### src/rtl/div_seq_pkg.sv
// Shared types and constants for the divider request sequencer.
package div_seq_pkg;

  localparam int DIV_SEQ_WIDTH = 4;

  typedef enum logic [1:0] {
    IDLE,
    ISSUE,
    ARM,
    WAIT
  } div_seq_state_t;

  typedef struct packed {
    logic [DIV_SEQ_WIDTH-1:0] dividend;
    logic [DIV_SEQ_WIDTH-1:0] divisor;
  } div_seq_req_t;

endpackage

### src/rtl/div_req_fifo.sv
// Request FIFO for the divider sequencer: {dividend, divisor} entries,
// show-ahead head output so the sequencer can act on the entry it pops.
module div_req_fifo #(
  parameter int WIDTH = 4,
  parameter int DEPTH = 4
) (
  input  logic                     clk,
  input  logic                     rst,
  input  logic                     push_i,
  input  logic [2*WIDTH-1:0]       din_i,
  input  logic                     pop_i,
  output logic [2*WIDTH-1:0]       dout_o,
  output logic                     full_o,
  output logic                     empty_o,
  output logic [$clog2(DEPTH):0]   count_o
);

  localparam int AW = $clog2(DEPTH);
  localparam logic [AW:0] FULL_CNT = (AW + 1)'(DEPTH);

  logic [2*WIDTH-1:0] mem_q [DEPTH];
  logic [AW-1:0]      wr_ptr_q, wr_ptr_d;
  logic [AW-1:0]      rd_ptr_q, rd_ptr_d;
  logic [AW:0]        count_q, count_d;
  logic               push_ok, pop_ok;

  // A full FIFO refuses pushes even when a pop frees a slot this cycle.
  assign push_ok = push_i && (count_q != FULL_CNT);
  assign pop_ok  = pop_i && (count_q != '0);

  always_comb begin
    wr_ptr_d = wr_ptr_q;
    rd_ptr_d = rd_ptr_q;
    count_d  = count_q;
    if (push_ok) wr_ptr_d = wr_ptr_q + 1'b1;
    if (pop_ok)  rd_ptr_d = rd_ptr_q + 1'b1;
    if (push_ok && !pop_ok)      count_d = count_q + 1'b1;
    else if (!push_ok && pop_ok) count_d = count_q - 1'b1;
  end

  always_ff @(posedge clk or posedge rst) begin
    if (rst) begin
      wr_ptr_q <= '0;
      rd_ptr_q <= '0;
      count_q  <= '0;
    end else begin
      wr_ptr_q <= wr_ptr_d;
      rd_ptr_q <= rd_ptr_d;
      count_q  <= count_d;
    end
  end

  always_ff @(posedge clk) begin
    if (push_ok) mem_q[wr_ptr_q] <= din_i;
  end

  assign dout_o  = mem_q[rd_ptr_q];
  assign full_o  = (count_q == FULL_CNT);
  assign empty_o = (count_q == '0);
  assign count_o = count_q;

endmodule

### src/rtl/div_request_sequencer.sv
// Buffers division requests and issues them to a start/done divider one at a time.
// Optional DIV_SEQ_DBZ_BYPASS_EN: zero-divisor requests are answered locally.
module div_request_sequencer
  import div_seq_pkg::*;
#(
  parameter int WIDTH = DIV_SEQ_WIDTH,
  parameter int DEPTH = 4
) (
  input  logic             clk,
  input  logic             rst,
  input  logic             req_valid,
  output logic             req_ready,
  input  logic [WIDTH-1:0] req_dividend,
  input  logic [WIDTH-1:0] req_divisor,
  output logic             div_start,
  output logic [WIDTH-1:0] div_dividend,
  output logic [WIDTH-1:0] div_divisor,
  input  logic             div_done,
  input  logic [WIDTH-1:0] div_quotient,
  input  logic [WIDTH-1:0] div_remainder,
  output logic             res_valid,
  input  logic             res_ready,
  output logic [WIDTH-1:0] res_quotient,
  output logic [WIDTH-1:0] res_remainder,
  output logic             res_dbz,
  output logic             busy
);

  div_seq_state_t state_q, state_d;

  logic [2*WIDTH-1:0]     fifo_dout;
  logic                   fifo_full, fifo_empty;
  logic [$clog2(DEPTH):0] fifo_count;
  logic [WIDTH-1:0]       head_dividend, head_divisor;
  logic                   pop, bypass, capture;

  logic [WIDTH-1:0] dividend_q, dividend_d;
  logic [WIDTH-1:0] divisor_q, divisor_d;
  logic             res_valid_q, res_valid_d;
  logic [WIDTH-1:0] res_quo_q, res_quo_d;
  logic [WIDTH-1:0] res_rem_q, res_rem_d;

  div_req_fifo #(
    .WIDTH (WIDTH),
    .DEPTH (DEPTH)
  ) u_fifo (
    .clk     (clk),
    .rst     (rst),
    .push_i  (req_valid),
    .din_i   ({req_dividend, req_divisor}),
    .pop_i   (pop),
    .dout_o  (fifo_dout),
    .full_o  (fifo_full),
    .empty_o (fifo_empty),
    .count_o (fifo_count)
  );

  assign head_dividend = fifo_dout[2*WIDTH-1:WIDTH];
  assign head_divisor  = fifo_dout[WIDTH-1:0];

  // Popping only with an empty result register guarantees a result is never overwritten.
  assign pop     = (state_q == IDLE) && !fifo_empty && !res_valid_q;
  assign capture = (state_q == WAIT) && div_done;

`ifdef DIV_SEQ_DBZ_BYPASS_EN
  assign bypass = pop && (head_divisor == '0);
`else
  assign bypass = 1'b0;
`endif

  always_comb begin
    state_d = state_q;
    case (state_q)
      IDLE:    if (pop && !bypass) state_d = ISSUE;
      ISSUE:   state_d = ARM;
      // A done left high by the previous operation must drop before we trust it.
      ARM:     if (!div_done) state_d = WAIT;
      WAIT:    if (div_done) state_d = IDLE;
      default: state_d = IDLE;
    endcase
  end

  always_comb begin
    dividend_d  = dividend_q;
    divisor_d   = divisor_q;
    res_valid_d = res_valid_q;
    res_quo_d   = res_quo_q;
    res_rem_d   = res_rem_q;
    if (pop) begin
      dividend_d = head_dividend;
      divisor_d  = head_divisor;
    end
    if (capture) begin
      res_valid_d = 1'b1;
      res_quo_d   = div_quotient;
      res_rem_d   = div_remainder;
    end else if (bypass) begin
      res_valid_d = 1'b1;
      res_quo_d   = '1;
      res_rem_d   = head_dividend;
    end else if (res_valid_q && res_ready) begin
      res_valid_d = 1'b0;
    end
  end

  always_ff @(posedge clk or posedge rst) begin
    if (rst) begin
      state_q     <= IDLE;
      dividend_q  <= '0;
      divisor_q   <= '0;
      res_valid_q <= 1'b0;
      res_quo_q   <= '0;
      res_rem_q   <= '0;
    end else begin
      state_q     <= state_d;
      dividend_q  <= dividend_d;
      divisor_q   <= divisor_d;
      res_valid_q <= res_valid_d;
      res_quo_q   <= res_quo_d;
      res_rem_q   <= res_rem_d;
    end
  end

`ifdef DIV_SEQ_DBZ_BYPASS_EN
  logic res_dbz_q, res_dbz_d;

  always_comb begin
    res_dbz_d = res_dbz_q;
    if (capture)     res_dbz_d = 1'b0;
    else if (bypass) res_dbz_d = 1'b1;
  end

  always_ff @(posedge clk or posedge rst) begin
    if (rst) res_dbz_q <= 1'b0;
    else     res_dbz_q <= res_dbz_d;
  end

  assign res_dbz = res_dbz_q;
`else
  assign res_dbz = 1'b0;
`endif

  assign req_ready     = !fifo_full;
  assign div_start     = (state_q == ISSUE);
  assign div_dividend  = dividend_q;
  assign div_divisor   = divisor_q;
  assign res_valid     = res_valid_q;
  assign res_quotient  = res_quo_q;
  assign res_remainder = res_rem_q;
  assign busy          = (state_q != IDLE) || (fifo_count != '0);

endmodule

### config.mk
export PLATFORM = asap7
export DESIGN_NAME = div_request_sequencer
export DESIGN_NICKNAME = d
export VERILOG_FILES = /design/src/rtl/div_seq_pkg.sv /design/src/rtl/div_req_fifo.sv /design/src/rtl/div_request_sequencer.sv
export SDC_FILE = /design/constraint.sdc
export NUM_CORES = 1
export LEC_CHECK = 0
export BUFFER_PORTS_ARGS = -buffer_cell BUFx4_ASAP7_75t_R
export CAP_MARGIN = 15
export CORE_MARGIN = 1.2
export CORE_UTILIZATION = 50
export CORNER = BC
export DETAILED_ROUTE_END_ITERATION = 7
export PLACE_DENSITY = 0.8
export SLEW_MARGIN = 40
export SYNTH_ARGS = -nofsm -noshare
export SYNTH_HDL_FRONTEND = slang
export SYNTH_SLANG_ARGS = --single-unit
### constraint.sdc
# times in ps, capacitances in fF
create_clock -name clk -period 220 [get_ports clk]
set_clock_uncertainty 15 [all_clocks]
set_input_delay 55 -clock clk [delete_from_list [all_inputs] [get_ports clk]]
set_output_delay 55 -clock clk [all_outputs]
set_load 0.5 [all_outputs]
# After elaboration in Yosys (flattened, before gate mapping)

Memories as Yosys holds them, arrays and structs flattened. A register that Yosys moved wholly into a read port is not among the register bits.
Cells that the tools add are included.

Memories kept: 1
Logic and storage cells: 53
Memory bits (writable): 32
Bits of input ports: 21
Register bits: 18

Memories:

| memory       | depth | width | rd ports | clocked after Yosys merged registers in | wr ports | RTL line           | text |
|---|---|---|---|---|---|---|---|
| u_fifo.mem_q | 4     | 8     | 1        | 1                                       | 1        | div_req_fifo.sv:21 | `logic [2*WIDTH-1:0] mem_q [DEPTH];` |

Mux-type cells: 12
Add/sub/neg operators: 4
Reductions and logical operators: 21
Eq/ne operators: 8

Operator list:

| operator            | number |
|---|---|
| $logic_and 1x1->1   | 8 |
| $mux 4              | 2 |
| $pmux 2 s4          | 1 |
| $mux 2              | 3 |
| $mux 3              | 2 |
| $ne 2x2->1 const B  | 3 |
| $reduce_bool 2->1   | 3 |
| $logic_not 1->1     | 5 |
| $add 2x1->2 const B | 2 |
| $eq 2x2->1 const B  | 2 |
| $mux 1              | 4 |
| $add 3x1->3 const B | 1 |
| $eq 3x3->1 const B  | 1 |
| $logic_not 3->1     | 1 |
| $ne 3x3->1 const B  | 1 |
| $reduce_and 3->1    | 1 |
| $reduce_bool 3->1   | 1 |
| $sub 3x1->3 const B | 1 |
| $eq 2x1->1 const B  | 1 |
| $logic_not 2->1     | 1 |
| $logic_or 1x1->1    | 1 |

# Longest topological paths before layout

Depth in word-level cells: 8
Depth in mapped cells: 7
Mapped depth without buffers: 4

# Modules after synthesis

Synthesis repeated with hierarchy kept, for this count alone.

Cell total of the unflattened synthesis: 305
Area total of the unflattened synthesis: 41.466 um2

Modules (own cells, without submodules):

| module                | sequential area each (um2) | area each (um2) | cells each | instances |
|---|---|---|---|---|
| div_req_fifo          | 11.985                     | 28.416          | 214        | 1 |
| div_request_sequencer | 7.203                      | 13.049          | 91         | 1 |

# Worst setup path after synthesis

OpenSTA, ideal clock, no wires.

Path kind: register to register
From: register u_fifo.count_q[1], in the netlist u_fifo.count_o[1]
To: register u_fifo.count_q[0], in the netlist u_fifo.count_o[0]
Library setup time: 14.7 ps
Buffers on the path: 0
Arrival: 158.8 ps
Setup slack: 31.6 ps
Required time: 190.3 ps
Stages on the path, launching flop included: 5
Cell sequence: DFFASRHQNx1 > NAND3x1 > AND2x2 > XNOR2x2 > XNOR2x2

Cells in the longest elaborated chain, start to end: 8

Ends and longest elaborated chain:

| item                                               | RTL line                    | text |
|---|---|---|
| from (decl)                                        | div_req_fifo.sv:24          | `logic [AW:0] count_q, count_d;` |
| from (signal assigned)                             | div_req_fifo.sv:49          | `count_q <= count_d;` |
| $logic_not 3->1                                    | div_req_fifo.sv:59          | `assign empty_o = (count_q == '0);` |
| $logic_not 1->1                                    | div_request_sequencer.sv:62 | `assign pop = (state_q == IDLE) && !fifo_empty && !res_valid_q;` |
| $logic_and 1x1->1 (2 in a row)                     | div_request_sequencer.sv:62 |  |
| $logic_and 1x1->1                                  | div_req_fifo.sv:29          | `assign pop_ok = pop_i && (count_q != '0);` |
| $logic_not 1->1                                    | div_req_fifo.sv:37          | `if (push_ok && !pop_ok) count_d = count_q + 1'b1;` |
| $logic_and 1x1->1                                  | div_req_fifo.sv:37          |  |
| $mux 3 / $reduce_bool 2->1 (equally long branches) | n/a                         |  |

Several ways; a longest one is shown, not always the timed one.
A chain may end at the register's enable or synchronous reset.

# Final worst setup path

From: register state_q[1]
To: output port busy

Cells in the longest elaborated chain, start to end: 2

Ends and longest elaborated chain:

| item                   | RTL line                     | text |
|---|---|---|
| from (decl)            | div_request_sequencer.sv:29  | `div_seq_state_t state_q, state_d;` |
| from (signal assigned) | div_request_sequencer.sv:115 | `state_q <= state_d;` |
| $reduce_bool 2->1      | div_request_sequencer.sv:150 | `assign busy = (state_q != IDLE) \|\| (fifo_count != '0);` |
| $logic_or 1x1->1       | div_request_sequencer.sv:150 |  |
| to (decl)              | div_request_sequencer.sv:26  | `output logic busy` |

No other way between the ends.

==> run metrics <==
status complete, but fails checks; failing checks negative setup slack; Slowest cell on crit path DFFASRHQNx1; main combinational cell family by area after synthesis simple AND/OR/NAND/NOR gates; cts bufs inserted 9; cts hold-fix bufs 0; # diodes 0; unrepaired setup endpoints after global routing true; final worst-path cycle share 1.03; worst skew pair latency 44 ps; Mapped Area 40.0 um2; grt ovf 0; DRC violations left 0; DR vias 2691; FP Rows 32; Initial Util 0.522; Setup-failing EPs final 1; worst setup path category reg2out; Worst Path Required around 150 ps; drt via density 6.09; delay-heaviest family, CP flip-flops; share of layout cells above drive strength 1 0.349; Critical Path End busy; Critical Path AT 156 ps; largest net degree at the start of global routing 34; DR iter-0 viols 87; worst slew pin tran 75.7 ps; #FFs+latches synth 58; Clock Path Buffers 2; Synth area leader DFFASRHQNx1; WL/cell 1.52 um; async set-or-reset flop fraction in the synthesized netlist 0.448; worst-path fanout max 6; Setup crit start state_q[1]; CP Capture Type primary output; Hold Fails Final Rpt 0; # clock sinks 58; WL M3 309 um; Hold Crit Class in2reg; CTS tree done; Global Route Usage Sum 0.0657; CTS root buf BUFx2; P&R area growth vs syn 21.4%; reg2reg end u_fifo.rd_ptr_q[0]; Reg2Reg Depth 7; pwr/cell area 46200 nW/um2; Yosys Warn Count 1; full die area 129 um2; Setup TNS Final -5.86 ps; wire length of the first global-routing pass about 1100 um; top flip-flop cell by instance count after synthesis DFFHQNx1; maxcap violations 0; Placer Congestion 0.535; final WL 670 um; Max VDD drop 9.20 mV; Die Span Y between 10 and 15 um; xor/xnor share of the synthesized area 0.0244; Seq/Total Area, Yosys 0.480; f_max 4430 MHz; die width between 10 and 15 um; reg2reg setup slack 6 ps; M2 WL 275 um; Startpoint Class flop; Avg Cell Area, Syn 0.136 um2; Pre-antenna DRT Iters 4; leakage 27.1 nW; Levels on crit path 3; Post-Synthesis Cells ~300; vias in the first global route roughly 2500; final count of pins violating max slew 0; fin crit period 226 ps; Buf+Inv Stages, Crit Path 2; area fraction in compound gates after synthesis 0.189; Synth top area share 0.247; DR WL M4 roughly 60 um; Adder-Cell Fraction of Synth Area 0; most frequent cells after synthesis INVx1 (51), DFFHQNx1 (32), AO21x1 (30), DFFASRHQNx1 (26), NAND2x1 (25); post-route ant nets 0; detailed placement HPWL 480 um; core area 76.5 um2; setup slack after layout -5.86 ps; final core occ 0.635; Layout fillers 392; Nets 394; H-tree depth 3; input/output buffers 40; post-synthesis simple-gate area fraction 0.198; CP cell instances AND5x1 > INVx1 > BUFx4f; Yosys cell types 30; most common cell in the netlist INVx1; CP peak stage delay roughly 56 ps; main area contributors after synthesis DFFASRHQNx1 (25%), DFFHQNx1 (23%), AO21x1 (6.6%); worst r2r src u_fifo.count_o[0]; Ports 42; Slew HR 0.763; clock slew at reported path FFs 21 ps
power by group:
group / internal, mW / switching (mW) / total [mW] / leakage [nW]
combinational: 0.613 / 0.460 / 1.07 / 17.8
clock: 0.146 / 0.142 / 0.288 / 1.13
sequential: 0.740 / 0.141 / 0.881 / 8.16
total: 1.50 / 0.744 / 2.24 / 27.1
per-layer routing:
layer	GRT usage	part of all wire	up-vias
M2	0.152	0.41	1445
M7	0	0	-
M4	0.0195	0.090	29
M5	0.0317	0.037	0
M3	0.121	0.46	139
M6	0	0	0
M1	-	-	1078
cell type report:
type	count	area, um2	area share
well taps	64	1.87	0.0384
flip-flops and latches	58	19.2	0.395
tie cells	27	1.18	0.0243
clock inverters	2	0.117	0.00240
multi-input cells	166	16.6	0.343
clock buffers	14	1.43	0.0294
repair buffers	60	5.90	0.122
inverters	51	2.23	0.0459
cell families (layout without fill, tap and decap cells):
logic type / count (synthesis) / after routing
flip-flops: 58 / 58
buffers and inverters: 69 / 127
AO/OA/AOI/OAI: 75 / 75
AND/OR/NAND/NOR: 85 / 85
XOR/XNOR: 6 / 6
other: 2 / 27
cell usage in the layout, fill, tap and decap left out, types with 4 or more instances in the layout:
cell	count
OA21x2	18
DFFHQNx1	32
BUFx4f	4
DFFASRHQNx1	26
NAND2x2	4
NOR2x1	19
TIEHIx1	26
AND3x1	18
BUFx3	20
AO21x1	30
NAND2x1	25
OR3x1	9
OA211x2	20
INVx1	52
XNOR2x2	5
BUFx4	37
BUFx2	10
worst reg2reg max path, stage by stage (launching register included):
cell and delay (ps):
DFFASRHQNx1 57, BUFx3 20, BUFx3 13, BUFx3 16
NAND3x2 17, AND2x2 21, BUFx3 19, XNOR2x2 25
flip-flops by register name (all words and copies together), names as in the netlist, 2 cells and up:
register,flops
div_dividend,4
u_fifo.count_o,3
res_quotient,4
res_remainder,4
state_q,2
u_fifo.mem_q,32
u_fifo.wr_ptr_q,2
u_fifo.rd_ptr_q,2
div_divisor,4
worst min-delay path by stage:
stage / startpoint / endpoint / slack (ps) / cells past startpoint
after floorplan: res_valid / res_valid / 28 / 1
after global placement: u_fifo.mem_q[2][7] / u_fifo.mem_q[2][7] / 29 / 2
after detailed placement: u_fifo.mem_q[2][7] / u_fifo.mem_q[2][7] / 29 / 2
after CTS: res_ready / res_valid / 2 / 2
after global routing: res_ready / res_valid / 0.1 / 2
final: res_ready / res_valid / 4 / 2
per-stage QoR:
stage | hold slack (ps) | setup slack [ps] | cell area [um2] | total power, mW | cells
finish | 3.73 | -5.86 | 48.6 | 2.24 | 442
global route | 0.129 | -11.8 | 48.6 | 2.32 | 442
CTS | 2.43 | -6.67 | 47.7 | 2.20 | 435
detailed placement | 29.4 | 24.3 | 45.6 | 1.88 | 413
global placement | 29.3 | 25.9 | 45.6 | 1.87 | 413
floorplan | 27.7 | 31.6 | 41.1 | 1.74 | 320
what timing repair did:
| item | CTS | global route |
|---|---|---|
| setup buffers | 6 | 7 |
| endpoints found under the setup margin | 2 | 3 |
| hold endpoints to repair | 0 | 0 |
| gates resized for setup | 1 | 5 |
| pin swaps | 2 | 3 |
(Power assumes the default switching activity.)
